`src/rtl/interrupt_flag_ctrl.sv`:
```
// interrupt_flag_ctrl: interrupt sequencer between the external INTR_IN pin
// and the control unit. It synchronises and edge-latches the request, owns the
// interrupt-enable flag I, and strobes the C/Z flag shadow on entry and the
// restore on return. A post-return hold-off guarantees at least one
// instruction runs before the next entry.
// Optional build macro: INT_DROP_COUNT_EN adds the DROP_CNT lost-interrupt
// counter output.
module interrupt_flag_ctrl #(
  parameter int SYNC_STAGES    = 2,
  parameter int HOLDOFF_CYCLES = 1
) (
  input  logic       CLK,
  input  logic       RST,
  input  logic       INTR_IN,
  input  logic       INT_SET,
  input  logic       INT_CLR,
  input  logic       INT_ACK,
  input  logic       RETI,
  input  logic       RETI_IE,
  output logic       INT_PEND,
  output logic       I_FLAG,
  output logic       FLG_SHAD_LD,
  output logic       FLG_LD_SEL,
  output logic       FLG_RESTORE
`ifdef INT_DROP_COUNT_EN
  ,
  output logic [7:0] DROP_CNT
`endif
);

  typedef enum logic [1:0] {
    IDLE    = 2'd0,
    SERVICE = 2'd1,
    HOLDOFF = 2'd2
  } state_t;

  state_t                 state_q, state_d;
  logic [SYNC_STAGES-1:0] sync_q, sync_d;
  logic                   sync_last_d_q, sync_last_d_d;
  logic                   pend_latch_q, pend_latch_d;
  logic                   i_flag_q, i_flag_d;
  logic [3:0]             hold_cnt_q, hold_cnt_d;

  logic                   sync_last;
  logic                   intr_edge;
  logic                   int_pend;
  logic                   ack_accept;
  logic                   reti_accept;

`ifdef INT_DROP_COUNT_EN
  logic [7:0]             drop_cnt_q, drop_cnt_d;
`endif

  // Synchroniser shift, edge detection and the sticky pending latch.
  always_comb begin
    sync_d        = {sync_q[SYNC_STAGES-2:0], INTR_IN};
    sync_last     = sync_q[SYNC_STAGES-1];
    sync_last_d_d = sync_last;
    intr_edge     = sync_last & ~sync_last_d_q;

    int_pend    = pend_latch_q & i_flag_q & (state_q == IDLE);
    ack_accept  = INT_ACK & int_pend;
    reti_accept = RETI & (state_q == SERVICE);

    // A fresh edge on the accept cycle must survive the clear.
    pend_latch_d = pend_latch_q;
    if (intr_edge) begin
      pend_latch_d = 1'b1;
    end else if (ack_accept) begin
      pend_latch_d = 1'b0;
    end
  end

  // Interrupt-enable flag: entry clears it, CLI beats SEI, return restores it.
  always_comb begin
    i_flag_d = i_flag_q;
    if (ack_accept) begin
      i_flag_d = 1'b0;
    end else if (INT_CLR) begin
      i_flag_d = 1'b0;
    end else if (INT_SET) begin
      i_flag_d = 1'b1;
    end else if (reti_accept) begin
      i_flag_d = RETI_IE;
    end
  end

  // Sequencer next state, hold-off counter and zero-latency flag-stage strobes.
  always_comb begin
    state_d     = state_q;
    hold_cnt_d  = hold_cnt_q;
    FLG_SHAD_LD = 1'b0;
    FLG_LD_SEL  = 1'b0;
    FLG_RESTORE = 1'b0;

    case (state_q)
      IDLE: begin
        if (ack_accept) begin
          FLG_SHAD_LD = 1'b1;
          state_d     = SERVICE;
        end
      end
      SERVICE: begin
        if (reti_accept) begin
          FLG_LD_SEL  = 1'b1;
          FLG_RESTORE = 1'b1;
          hold_cnt_d  = 4'(HOLDOFF_CYCLES);
          state_d     = HOLDOFF;
        end
      end
      HOLDOFF: begin
        if (hold_cnt_q <= 4'd1) begin
          hold_cnt_d = 4'd0;
          state_d    = IDLE;
        end else begin
          hold_cnt_d = hold_cnt_q - 4'd1;
        end
      end
      default: begin
        state_d    = IDLE;
        hold_cnt_d = 4'd0;
      end
    endcase
  end

`ifdef INT_DROP_COUNT_EN
  // Lost-interrupt counter: an edge that lands on an already pending,
  // not-being-cleared latch is a dropped request. CLI clears the count.
  always_comb begin
    drop_cnt_d = drop_cnt_q;
    if (INT_CLR) begin
      drop_cnt_d = 8'd0;
    end else if (intr_edge && pend_latch_q && !ack_accept && (drop_cnt_q != 8'hFF)) begin
      drop_cnt_d = drop_cnt_q + 8'd1;
    end
  end

  // Lost-interrupt counter register.
  always_ff @(posedge CLK) begin
    if (RST) begin
      drop_cnt_q <= 8'd0;
    end else begin
      drop_cnt_q <= drop_cnt_d;
    end
  end

  assign DROP_CNT = drop_cnt_q;
`endif

  // State registers with synchronous reset.
  always_ff @(posedge CLK) begin
    if (RST) begin
      sync_q        <= '0;
      sync_last_d_q <= 1'b0;
      pend_latch_q  <= 1'b0;
      i_flag_q      <= 1'b0;
      state_q       <= IDLE;
      hold_cnt_q    <= 4'd0;
    end else begin
      sync_q        <= sync_d;
      sync_last_d_q <= sync_last_d_d;
      pend_latch_q  <= pend_latch_d;
      i_flag_q      <= i_flag_d;
      state_q       <= state_d;
      hold_cnt_q    <= hold_cnt_d;
    end
  end

  assign INT_PEND = int_pend;
  assign I_FLAG   = i_flag_q;

endmodule
```
`config.mk`:
```
export PLATFORM = asap7
export DESIGN_NAME = interrupt_flag_ctrl
export DESIGN_NICKNAME = d
export VERILOG_FILES = /design/src/rtl/interrupt_flag_ctrl.sv
export SDC_FILE = /design/constraint.sdc
export NUM_CORES = 1
export LEC_CHECK = 0
export BUFFER_PORTS_ARGS = -buffer_cell BUFx2_ASAP7_75t_R
export CAP_MARGIN = 20
export CORE_AREA = 1 1 7.2 7.4
export CORNER = BC
export CTS_CLUSTER_DIAMETER = 20
export DETAILED_ROUTE_END_ITERATION = 8
export DIE_AREA = 0 0 8.2 8.4
export GPL_TIMING_DRIVEN = 0
export SETUP_SLACK_MARGIN = 15.0
export SLEW_MARGIN = 40
export SYNTH_ARGS = -nofsm -noshare
export SYNTH_HDL_FRONTEND = slang
export SYNTH_SLANG_ARGS = --single-unit
```
`constraint.sdc`:
```
# times in ps, capacitances in fF
create_clock -name CLK -period 215 [get_ports CLK]
set_input_delay 10.75 -clock CLK [delete_from_list [all_inputs] [get_ports CLK]]
set_output_delay 10.75 -clock CLK [all_outputs]
set_load 10 [all_outputs]
```
[After elaboration in Yosys (flattened, before gate mapping)]
Index checks and enable logic that the tools add are counted.
Cells by class
  $add $sub $neg: 1
  magnitude comparators: 1
  equal/unequal tests: 5
  multiplexer cells: 15
  bitwise operators: 7
  reductions and logical operators: 6
Operator list (number)
  4-bit one-hot mux with 3 select lines: 1
  1-bit 2-to-1 mux: 8
  4-bit 2-to-1 mux: 2
  2-bit 2-to-1 mux: 3
  2-bit != test (second input constant): 3
  2-bit one-hot mux with 3 select lines: 1
  1-bit AND: 5
  4-bit by 1-bit <= comparator with 1-bit output (second input constant): 1
  2-bit nonzero test: 2
  4-bit by 1-bit subtractor with 4-bit output (second input constant): 1
  3-bit AND reduction: 1
  3-bit OR reduction: 1
  2-bit by 1-bit equality test with 1-bit output (second input constant): 1
  2-bit equality test (second input constant): 1
  2-bit zero test: 1
  1-bit NOT: 2
  2-bit AND reduction: 1
Word-level totals
  flip-flop bits (word level): 11
  input port bits: 8
  output and inout bits: 5
  word-level logic and storage cells: 41

[Depth between registers and ports, before layout]
Gate-level depths: netlist (run 1).
  depth in word-level cells: 5
  mapped depth: 4
  gate-level depth less buffers: 3

[Worst setup path after synthesis (run 1)]
No wires, ideal clock.
  path kind: reg2reg
  from: register i_flag_q (netlist: I_FLAG)
  to: register state_q[0]
  library setup time: 15.2 ps
  arrival: 135.0 ps
  required time: 199.8 ps
  setup slack: 64.8 ps
  cell stages (with the launch flop): 4
  buffers on the path: 0
  clock period less this slack: 150.2 ps
  cells stage by stage: DFFHQNx1 > INVx3 > AND5x2 > OA211x2
On the way
  cells in the longest elaborated chain, start to end: 5
Ends and longest elaborated chain
  start, declared: RTL line 41  | logic i_flag_q, i_flag_d;
  start signal, assigned: RTL line 163  | i_flag_q <= i_flag_d;
  1-bit AND (2 in a row): RTL line 61  | int_pend = pend_latch_q & i_flag_q & (state_q == IDLE);
  1-bit AND: RTL line 62  | ack_accept = INT_ACK & int_pend;
  2-bit != test (no line)
  3-bit AND reduction (no line)
  end signal, assigned: RTL line 164  | state_q <= state_d;
  end, declared: RTL line 37  | state_t state_q, state_d;
Every way passes these cells.
A chain may end at the register's enable or synchronous reset.

[Worst setup path in the final report (run 1)]
  from: register state_q[0]
  to: output port FLG_RESTORE
On the way
  cells in the longest elaborated chain, start to end: 4
Ends and longest elaborated chain
  2-bit by 1-bit equality test with 1-bit output *: RTL line 63, 96
  1-bit AND: RTL line 63  | reti_accept = RETI & (state_q == SERVICE);
  1-bit 2-to-1 mux: RTL line 104  | if (reti_accept) begin
  1-bit 2-to-1 mux *: RTL line 96  | case (state_q)
  end, declared: RTL line 24  | output logic FLG_RESTORE
Mark *: on every way between the ends. The rest lies on a longest branch, timed or not.

==> metrics.md, run 1 <==
| Metric | Value |
|---|---|
| Most common cell after layout, fill and taps aside | `BUFx2` |
| Kind of critical path | `register to output pin` |
| Initial Utilization | `23.6%` |
| Final #Nets | `91` |
| Die area | `68.9 sq um` |
| RSZ-0062 raised after global routing | `false` |
| DRC viols | `0` |
| Layout cell share with drive strength beyond 1 | `57.3%` |
| Synth warnings | `1` |
| Depth of the most critical reg-to-reg path | `3` |
| Post-DP Area | `11.2 sq um` |
| CTS root buf | `BUFx2` |
| Rows | `23` |
| Outcome | `finished clean` |
| Diodes inserted | `0` |
| Final setup TNS | `0 ps` |
| Max-cap violations | `0` |
| Cell Area, Synth | `9.01 sq um` |
| GPL Wtd Cong | `0.478` |
| Final period util | `78.8%` |
| Vias | `562` |
| CP endpoint kind | `output pin` |
| Sequential area share after synthesis | `35.6%` |
| Vias per Instance | `4.39` |
| Synthesized net count | `71` |
| Pwr/cell area | `12600 mW/mm^2` |
| Final Setup Violations | `0` |
| Clock latency on the worst-skew pair | `30 ps` |
| Leakage | `6.96 nW` |
| Gr usage total | `2.98%` |
| Hold Vio Cnt, Final | `0` |
| Most frequent cells in the layout | `BUFx2 (20), DFFHQNx1 (11), NOR2x1 (7), INVx1 (7), OA31x2 (5)` |
| Max VDD drop | `2280 uV` |
| # IOs | `13` |
| Final core occ | `30.7%` |
| # clock sinks | `11` |
| Die Height | `8.40 um` |
| Vias in the first global route | `617` |
| Post-DP HPWL | `118 um` |
| Gr ovfl total | `0` |
| Crit start category | `register` |
| Synth Register Bits | `11` |
| Max_slew headroom | `87.8%` |
| Worst min path class | `primary input to register` |
| Final wirelength | `145 um` |
| Worst-path clk slew | `16 ps` |
| Final min period | `170 ps` |
| Post-synth cell types | `22` |
| Reg-to-reg endpoint | `hold_cnt_q[1]$_SDFFE_PP0P_` |
| Total CTS buffers | `3` |
| Fill cell count | `190` |
| Avg Inst Size Synth | `0.143 sq um` |
| CTS HTree Levels | `1` |
| Synth Instances | `63` |
| Iter 0 DRT Violations | `26` |
| Largest net degree at the start of global routing | `11` |
| Slew at the pin closest to its max-slew limit | `39.2 ps` |
| WL M4 | `9 um` |
| Area occupied by registers | `3.21 sq um` |
| Worst Path Required | `204 ps` |
| Max Clock Skew | `1.84 ps` |
| Crit path max fanout | `10` |
| Worst setup path start | `state_q[0]$_SDFFE_PP0P_` |
| Multi-input gate area | `4.71 sq um` |
| Post-layout instance area | `11.7 sq um` |
| IO buf count | `11` |
| Total power | `0.148 mW` |
| Arr. time, crit path | `159 ps` |
| DRT M2 WL | `61 um` |
| WL per Instance | `1.13 um` |
| Drt pass-1 iters | `2` |
| FMAX | `5900 MHz` |
| First-pass GRT wire length | `245 um` |
| CTS tree | `done` |
| Max clock buf depth | `2` |
| Register-to-Register Setup Slack | `85 ps` |
| Hold slack | `3.85 ps` |
| RR Startpoint | `hold_cnt_q[2]$_SDFFE_PP0P_` |
| Wire length on M3 | `64 um` |
| Die width | `8.20 um` |
| Synth-to-Final Area Change | `30.3%` |
| CORE AREA | `38.2 sq um` |
| Post-CTS setup buffers | `0` |
| Post-detailed-route count of antenna-violating nets | `0` |
| Critical Path Sink | `FLG_RESTORE` |
| Max Slew Vio Count | `0` |
==> worst min-delay path by stage <==
stage / start / end / slack, ps / depth (start not counted)
after global routing: INTR_IN / sync_q[0]$_SDFF_PP0_ / 3 / 3
final: INTR_IN / sync_q[0]$_SDFF_PP0_ / 4 / 3
after CTS: INTR_IN / sync_q[0]$_SDFF_PP0_ / 3 / 3
after global placement: RST / sync_q[1]$_SDFF_PP0_ / 20 / 2
after floorplan: INTR_IN / sync_q[0]$_SDFF_PP0_ / 13 / 1
after detailed placement: RST / sync_q[1]$_SDFF_PP0_ / 20 / 2
==> sequential cells by signal (all words and copies together), names as in the netlist <==
signal,cells
I_FLAG,1
pend_latch_q,1
state_q,2
hold_cnt_q,4
sync_last_d_q,1
sync_q,2
==> synth_stat cells, drive strengths merged <==
| library cell | instances | share of area (%) |
|---|---|---|
| DFFHQN | 11 | 36 |
| INV | 11 | 6.5 |
| NOR2 | 7 | 6.8 |
| OA31 | 5 | 12 |
| AND2 | 4 | 3.9 |
| AND3 | 4 | 5.2 |
| BUF | 4 | 5.7 |
| AND5 | 3 | 5.8 |
| OA21 | 3 | 3.4 |
| AND4 | 2 | 2.3 |
| AO221 | 2 | 3.6 |
| NAND2 | 2 | 2.6 |
| OA211 | 2 | 2.6 |
| AOI21 | 1 | 1.3 |
| NAND3 | 1 | 1.8 |
| OR2 | 1 | 0.97 |
==> metrics by stage <==
step | std cells | setup WS [ps]
floorplan | 63 | 64.8
global placement | 120 | 80.5
detailed placement | 120 | 80.1
CTS | 128 | 44.9
global route | 128 | 41.1
finish | 128 | 45.5
==> metal layers <==
metal  share of wire, %  track usage [%]  up-vias
M7                    0                0        -
M6                    0                0        0
M5                  6.9             2.26        0
M4                  6.2             1.38       12
M3                   44             5.49       18
M2                   42             5.69      279
M1                    -                -      253
==> logic make-up (layout without fill, tap and decap cells) <==
family | count (synthesis) | in the layout | share of synthesized area (%)
compound gates | 13 | 13 | 23.0
simple gates | 24 | 24 | 29.3
buf+inv | 15 | 34 | 12.1
flops | 11 | 11 | 35.6
==> area by class of cell <==
cell class / count / area share, %
multi-input combinational: 37 / 40.1
sequential: 11 / 27.3
tap: 46 / 11.4
timing repair buffer: 15 / 9.32
inverter: 11 / 4.97
buffer: 4 / 4.35
clock buffer: 4 / 2.48
==> timing repair <==
item / 4_1_cts / 5_1_grt
endpoints found under the hold margin: 4 / 0
gates resized for setup: 0 / 0
hold buffers: 4 / 0
==> worst max-delay path: stages, from the launching register on <==
cell,delay (ps)
DFFHQNx1,38
BUFx6f,19
INVx3,9
AND3x4,22
BUFx2,13
BUFx2,25
==> report_power, final <==
group | total (mW) | internal (mW) | switching, mW
clock | 0.0507 | 0.0247 | 0.0260
sequential | 0.0798 | 0.0787 | 0.00113
combinational | 0.0171 | 0.00853 | 0.00855
total | 0.148 | 0.112 | 0.0357
(Power assumes the default switching activity.)
==> inputs of run 2 (changes only) <==
==> constraint.sdc (replaced) <==
# times in ps, capacitances in fF
create_clock -name CLK -period 178 [get_ports CLK]
set_input_delay 8.9 -clock CLK [delete_from_list [all_inputs] [get_ports CLK]]
set_output_delay 8.9 -clock CLK [all_outputs]
set_load 10 [all_outputs]
==> run 2 against run 1 <==
Against the previous run: routed wire length rose by 0.69%; clock power up 21%; via count increased by 3.7%; non-clock buffer count rose by 4; core utilization up 1.0 points; first-iteration DRC count is 65% lower; sequential share of layout area decreased by 0.89 points; global-route usage stayed put; total power increased by 21%; critical endpoint unchanged; clock skew rose by 0.24 ps; sequential power is 21% higher; register-to-register slack lost 37 ps; highest routed layer unchanged.
==> metrics.md, run 2 (synthesis gave the netlist of run 1 again) <==
| Metric | Value |
|---|---|
| Max clock buf depth | `2` |
| Multi-input gate area | `4.71 sq um` |
| Vias in the first global route | `617` |
| Biggest register | `hold_cnt_q` |
| Fill cell count | `190` |
| # clock sinks | `11` |
| Die width | `8.20 um` |
| CTS root buf | `BUFx2` |
| Max Slew Vio Count | `0` |
| Biggest regs | `hold_cnt_q (4), state_q (2), sync_q (2)` |
| Final Setup Violations | `0` |
| GPL Wtd Cong | `0.478` |
| Sequential Power Share | `54.0%` |
| Largest net degree at the start of global routing | `11` |
| Worst-path clk slew | `16 ps` |
| CTS tree | `done` |
| Iter 0 DRT Violations | `9` |
| Internal power | `0.135 mW` |
| DRC viols | `0` |
| WL per Instance | `1.11 um` |
| Outcome | `finished clean` |
| Post-DP HPWL | `118 um` |
| Clock latency on the worst-skew pair | `30 ps` |
| First-pass GRT wire length | `245 um` |
| Final wirelength | `146 um` |
| # IOs | `13` |
| Worst min-delay path startpoint | `INTR_IN` |
| Final min period | `157 ps` |
| Area occupied by registers | `3.21 sq um` |
| Worst setup path start | `state_q[0]$_SDFFE_PP0P_` |
| Kind of critical path | `register to output pin` |
| CTS HTree Levels | `1` |
| Final setup TNS | `0 ps` |
| Critical path's top delay family | `buffers and inverters` |
| Crit path cell chain | `BUFx6f, INVx3, AND3x4, BUFx2, BUFx4f` |
| Synth-to-Final Area Change | `34.6%` |
| Hold Vio Cnt, Final | `0` |
| Max Clock Skew | `2.08 ps` |
| Final core occ | `31.7%` |
| Max_slew headroom | `87.7%` |
| Die Height | `8.40 um` |
| Total CTS buffers | `3` |
| RR Startpoint | `hold_cnt_q[2]$_SDFFE_PP0P_` |
| Final period util | `88.4%` |
| Max reg flops | `4` |
| Vias per Instance | `4.42` |
| RSZ-0062 raised after global routing | `false` |
| Most common cell after layout, fill and taps aside | `BUFx2` |
| Arr. time, crit path | `149 ps` |
| Die area | `68.9 sq um` |
| Comb pwr share | `11.7%` |
| Gr ovfl total | `0` |
| CORE AREA | `38.2 sq um` |
| Switching Power | `0.0432 mW` |
| IO buf count | `11` |
| Drt pass-1 iters | `2` |
| Worst Path Required | `169 ps` |
| Layout cell share with drive strength beyond 1 | `59.3%` |
| Diodes inserted | `0` |
| CP max-delay cell | `DFFHQNx1` |
| Leakage | `7.65 nW` |
| Buffers & Inverters on Critical Path | `4` |
| Crit path largest cell delay | `39 ps` |
| Worst min path class | `primary input to register` |
| Rows | `23` |
| Vias | `583` |
| Switching part of the total power | `24.2%` |
| Crit start category | `register` |
| Max-cap violations | `0` |
| Initial Utilization | `23.6%` |
| Pwr/cell area | `14700 mW/mm^2` |
| CP endpoint kind | `output pin` |
| Final #Nets | `95` |
| Slew at the pin closest to its max-slew limit | `39.2 ps` |
| Clock power share | `34.3%` |
| FMAX | `6350 MHz` |
| Max VDD drop | `2740 uV` |
| Most frequent cells in the layout | `BUFx2 (19), DFFHQNx1 (11), NOR2x1 (7), INVx1 (7), OA31x2 (5)` |
| Post-detailed-route count of antenna-violating nets | `0` |
| Gr usage total | `2.98%` |
| Crit path max fanout | `6` |
[run 2: changes by cell type in the layout (fill, tap and decap cells not counted)]
cell,previous run,this run
BUFx4f,0,1
BUFx2,20,19
BUFx3,0,4
[run 2: through the flow]
stage	instances	setup slack [ps]	area [sq um]	power (mW)	hold slack (ps)
final	132	20.6	12.1	0.179	2.10
after global routing	132	16.3	12.1	0.183	1.21
after CTS	128	15.8	11.8	0.180	1.43
after detailed placement	120	44.6	11.2	0.118	18.2
after global placement	120	44.4	11.2	0.118	18.2
after floorplan	63	27.8	9.01	0.113	11.1
[run 2: final cells by class]
type | count | area share [%]
buffer | 4 | 4.21
clock buffer | 4 | 2.40
inverter | 11 | 4.81
multi-input combinational | 37 | 38.8
sequential | 11 | 26.4
tap | 46 | 11.1
timing repair buffer | 19 | 12.3
[run 2: path summary, 6_finish.rpt]
| check | slack [ps] | cells past startpoint | to |
|---|---|---|---|
| max | 21 | 5 | FLG_RESTORE |
| min | 2 | 3 | sync_q[0]$_SDFF_PP0_ |
| max reg2reg | 48 | 3 | hold_cnt_q[1]$_SDFFE_PP0P_ |
| min reg2reg | 33 | 1 | sync_q[1]$_SDFF_PP0_ |
[run 2: power by group through the flow]
stage	clock network, mW	logic, mW	registers (mW)
3_3_place_gp	0	0.0187	0.0995
3_5_place_dp	0	0.0188	0.0995
4_1_cts	0.0630	0.0209	0.0964
6_report	0.0613	0.0209	0.0964
5_1_grt	0.0652	0.0218	0.0964
2_1_floorplan	0	0.0133	0.0994
[run 2: worst min-delay path: cells and delay by family]
family,cells,cell delay [ps]
buffers and inverters,2,22
and+or+nand+nor,1,12
[run 2: what timing repair did]
item	CTS	global route
setup buffers	0	4
endpoints found under the setup margin	1	1
resized for setup	2	0
hold buffers	4	0
endpoints found under the hold margin	6	0
[run 2: layer usage]
metal	global-route usage [%]	wire, um
M3	5.49	65
M2	5.69	60
M5	2.26	10
M7	0	0
M6	0	0
M4	1.38	9
==> inputs of run 3 (changes only) <==
--- a/config.mk
+++ b/config.mk
@@ -13,6 +13,7 @@
 export DETAILED_ROUTE_END_ITERATION = 8
 export DIE_AREA = 0 0 8.2 8.4
 export GPL_TIMING_DRIVEN = 0
+export HOLD_SLACK_MARGIN = 6.0
 export SETUP_SLACK_MARGIN = 15.0
 export SLEW_MARGIN = 40
 export SYNTH_ARGS = -nofsm -noshare
==> run 3 against run 2 <==
Against the previous run: first-iteration DRC count is 89% lower; global-route usage about the same; via count is 2.7% higher; routed wire length rose by 0.68%; combinational power rose by 7%; flip-flop and latch count did not move; clock skew is 0.13 ps lower; worst hold slack better by 5.6 ps; register-to-register slack lost 9 ps; design area is 1.8% higher; count of clock-buffer cells in the layout stayed put; critical endpoint unchanged; largest power group unchanged; highest routed layer unchanged.
==> metrics.md, run 3 (synthesis gave the netlist of run 1 again) <==
| Metric | Value |
|---|---|
| Iter 0 DRT Violations | `1` |
| Max Clock Skew | `1.95 ps` |
| Final core occ | `32.3%` |
| Worst hold path depth | `3` |
| Crit path largest cell delay | `39 ps` |
| Internal power | `0.136 mW` |
| Vias per Instance | `4.44` |
| Depth of the most critical reg-to-reg path | `6` |
| Switching Power | `0.0436 mW` |
| Die area | `68.9 sq um` |
| Final Setup Violations | `0` |
| GRT busiest layer | `M2` |
| CP max-delay cell | `DFFHQNx1` |
| Kind of critical path | `register to output pin` |
| Hold path endpoint | `state_q[0]$_SDFFE_PP0P_` |
| Slew at the pin closest to its max-slew limit | `39.2 ps` |
| Clock latency on the worst-skew pair | `30 ps` |
| M2 Use GR | `5.75%` |
| Post-layout instance area | `12.3 sq um` |
| Final setup TNS | `0 ps` |
| Vias | `599` |
| Post-detailed-route count of antenna-violating nets | `0` |
| GPL Wtd Cong | `0.478` |
| GR M3 Demand/Resource | `5.54%` |
| DRC viols | `0` |
| Most frequent cells in the layout | `BUFx2 (22), DFFHQNx1 (11), NOR2x1 (7), INVx1 (7), OA31x2 (5)` |
| Final min period | `157 ps` |
| Max Slew Vio Count | `0` |
| Final #Nets | `98` |
| Clock power share | `34.1%` |
| Final Non-Filler Cells | `135` |
| Most common cell after layout, fill and taps aside | `BUFx2` |
| Drt pass-1 iters | `2` |
| # IOs | `13` |
| RR Startpoint | `state_q[0]$_SDFFE_PP0P_` |
| Gr ovfl total | `0` |
| Layout cell share with drive strength beyond 1 | `60.7%` |
| Diodes inserted | `0` |
| IO buf count | `11` |
| Final wirelength | `147 um` |
| Register-to-Register Setup Slack | `38 ps` |
| Total CTS buffers | `3` |
| Worst min-delay path startpoint | `RETI` |
| Switching part of the total power | `24.2%` |
| Biggest regs | `hold_cnt_q (4), state_q (2), sync_q (2)` |
| Hold Vio Cnt, Final | `0` |
| First-pass GRT wire length | `248 um` |
| Dpl cells | `120` |
| Sequential Power Share | `53.6%` |
| Die Height | `8.40 um` |
| Worst Path Required | `169 ps` |
| Leakage | `7.79 nW` |
| Rows | `23` |
| # clock sinks | `11` |
| Synth-to-Final Area Change | `37.1%` |
| Max VDD drop | `2760 uV` |
| Biggest register | `hold_cnt_q` |
| Global routing usage on M4 | `1.38%` |
| Max-cap violations | `0` |
| Max reg flops | `4` |
| Critical path's top delay family | `buffers and inverters` |
| Comb pwr share | `12.4%` |
| CTS tree | `done` |
| Vias in the first global route | `629` |
| CTS HTree Levels | `1` |
| Worst-path clk slew | `16 ps` |
| CORE AREA | `38.2 sq um` |
| Buffers & Inverters on Critical Path | `4` |
| Max_slew headroom | `87.7%` |
| FMAX | `6360 MHz` |
| Crit start category | `register` |
| Post-DP Area | `11.2 sq um` |
| RSZ-0062 raised after global routing | `false` |
| Gr usage total | `3.00%` |
| Max clock buf depth | `2` |
| Pwr/cell area | `14600 mW/mm^2` |
| WL per Instance | `1.09 um` |
| Final period util | `88.4%` |
| CP endpoint kind | `output pin` |
| Crit path max fanout | `6` |
| Crit path cell chain | `BUFx6f, INVx3, AND3x4, BUFx2, BUFx4f` |
| Worst min path class | `primary input to register` |
| Largest net degree at the start of global routing | `11` |
| Arr. time, crit path | `148 ps` |
| Die width | `8.20 um` |
| Post-DP HPWL | `118 um` |
| Outcome | `finished clean` |
| Initial Utilization | `23.6%` |
| Reg-to-reg endpoint | `I_FLAG$_SDFFE_PP0P_` |
| CTS root buf | `BUFx2` |
==> run 3: worst max-delay path by stage <==
stage	start	end	slack (ps)	cells past startpoint
final	state_q[0]$_SDFFE_PP0P_	FLG_RESTORE	21	5
after detailed placement	hold_cnt_q[2]$_SDFFE_PP0P_	hold_cnt_q[1]$_SDFFE_PP0P_	45	3
after floorplan	I_FLAG$_SDFFE_PP0P_	state_q[0]$_SDFFE_PP0P_	28	3
after CTS	state_q[0]$_SDFFE_PP0P_	FLG_RESTORE	16	5
after global routing	state_q[0]$_SDFFE_PP0P_	FLG_RESTORE	16	5
after global placement	hold_cnt_q[2]$_SDFFE_PP0P_	hold_cnt_q[1]$_SDFFE_PP0P_	44	3
==> run 3: power by group through the flow <==
stage	clock network (mW)	registers (mW)	logic (mW)
floorplan	0	0.0994	0.0133
global placement	0	0.0995	0.0187
detailed placement	0	0.0995	0.0188
CTS	0.0630	0.0964	0.0223
global route	0.0652	0.0964	0.0233
finish	0.0613	0.0964	0.0223
==> run 3: per-layer routing <==
layer / wire length (um) / vias up
M4: 9 / 12
M6: 0 / 0
M1: - / 267
M7: 0 / -
M2: 61 / 302
M5: 10 / 0
M3: 66 / 18
==> run 3: stage by stage <==
step / hold slack (ps) / worst slack (ps) / total power, mW
detailed placement: 18.2 / 44.6 / 0.118
global route: 7.72 / 16.3 / 0.185
floorplan: 11.1 / 27.8 / 0.113
finish: 7.74 / 20.7 / 0.180
global placement: 18.2 / 44.4 / 0.118
CTS: 7.26 / 15.8 / 0.182
==> run 3: layout make-up <==
class	instances	area, sq um
inverters	11	0.583
well taps	46	1.34
fillers	190	25.9
flip-flops and latches	11	3.21
clock buffers	4	0.292
repair buffers	22	1.71
multi-input cells	37	4.71
plain buffers	4	0.510
==> run 3: worst min-delay path, cell delays in order <==
cell and delay, ps:
BUFx2 13, NOR2x1 6, OA211x2 21
==> run 3: timing repair <==
item                                    in CTS  in global routing
hold endpoints to repair                     8                  0
setup buffers                                0                  4
endpoints found under the setup margin       1                  1
hold buffers                                 7                  0
gates resized for setup                      2                  0
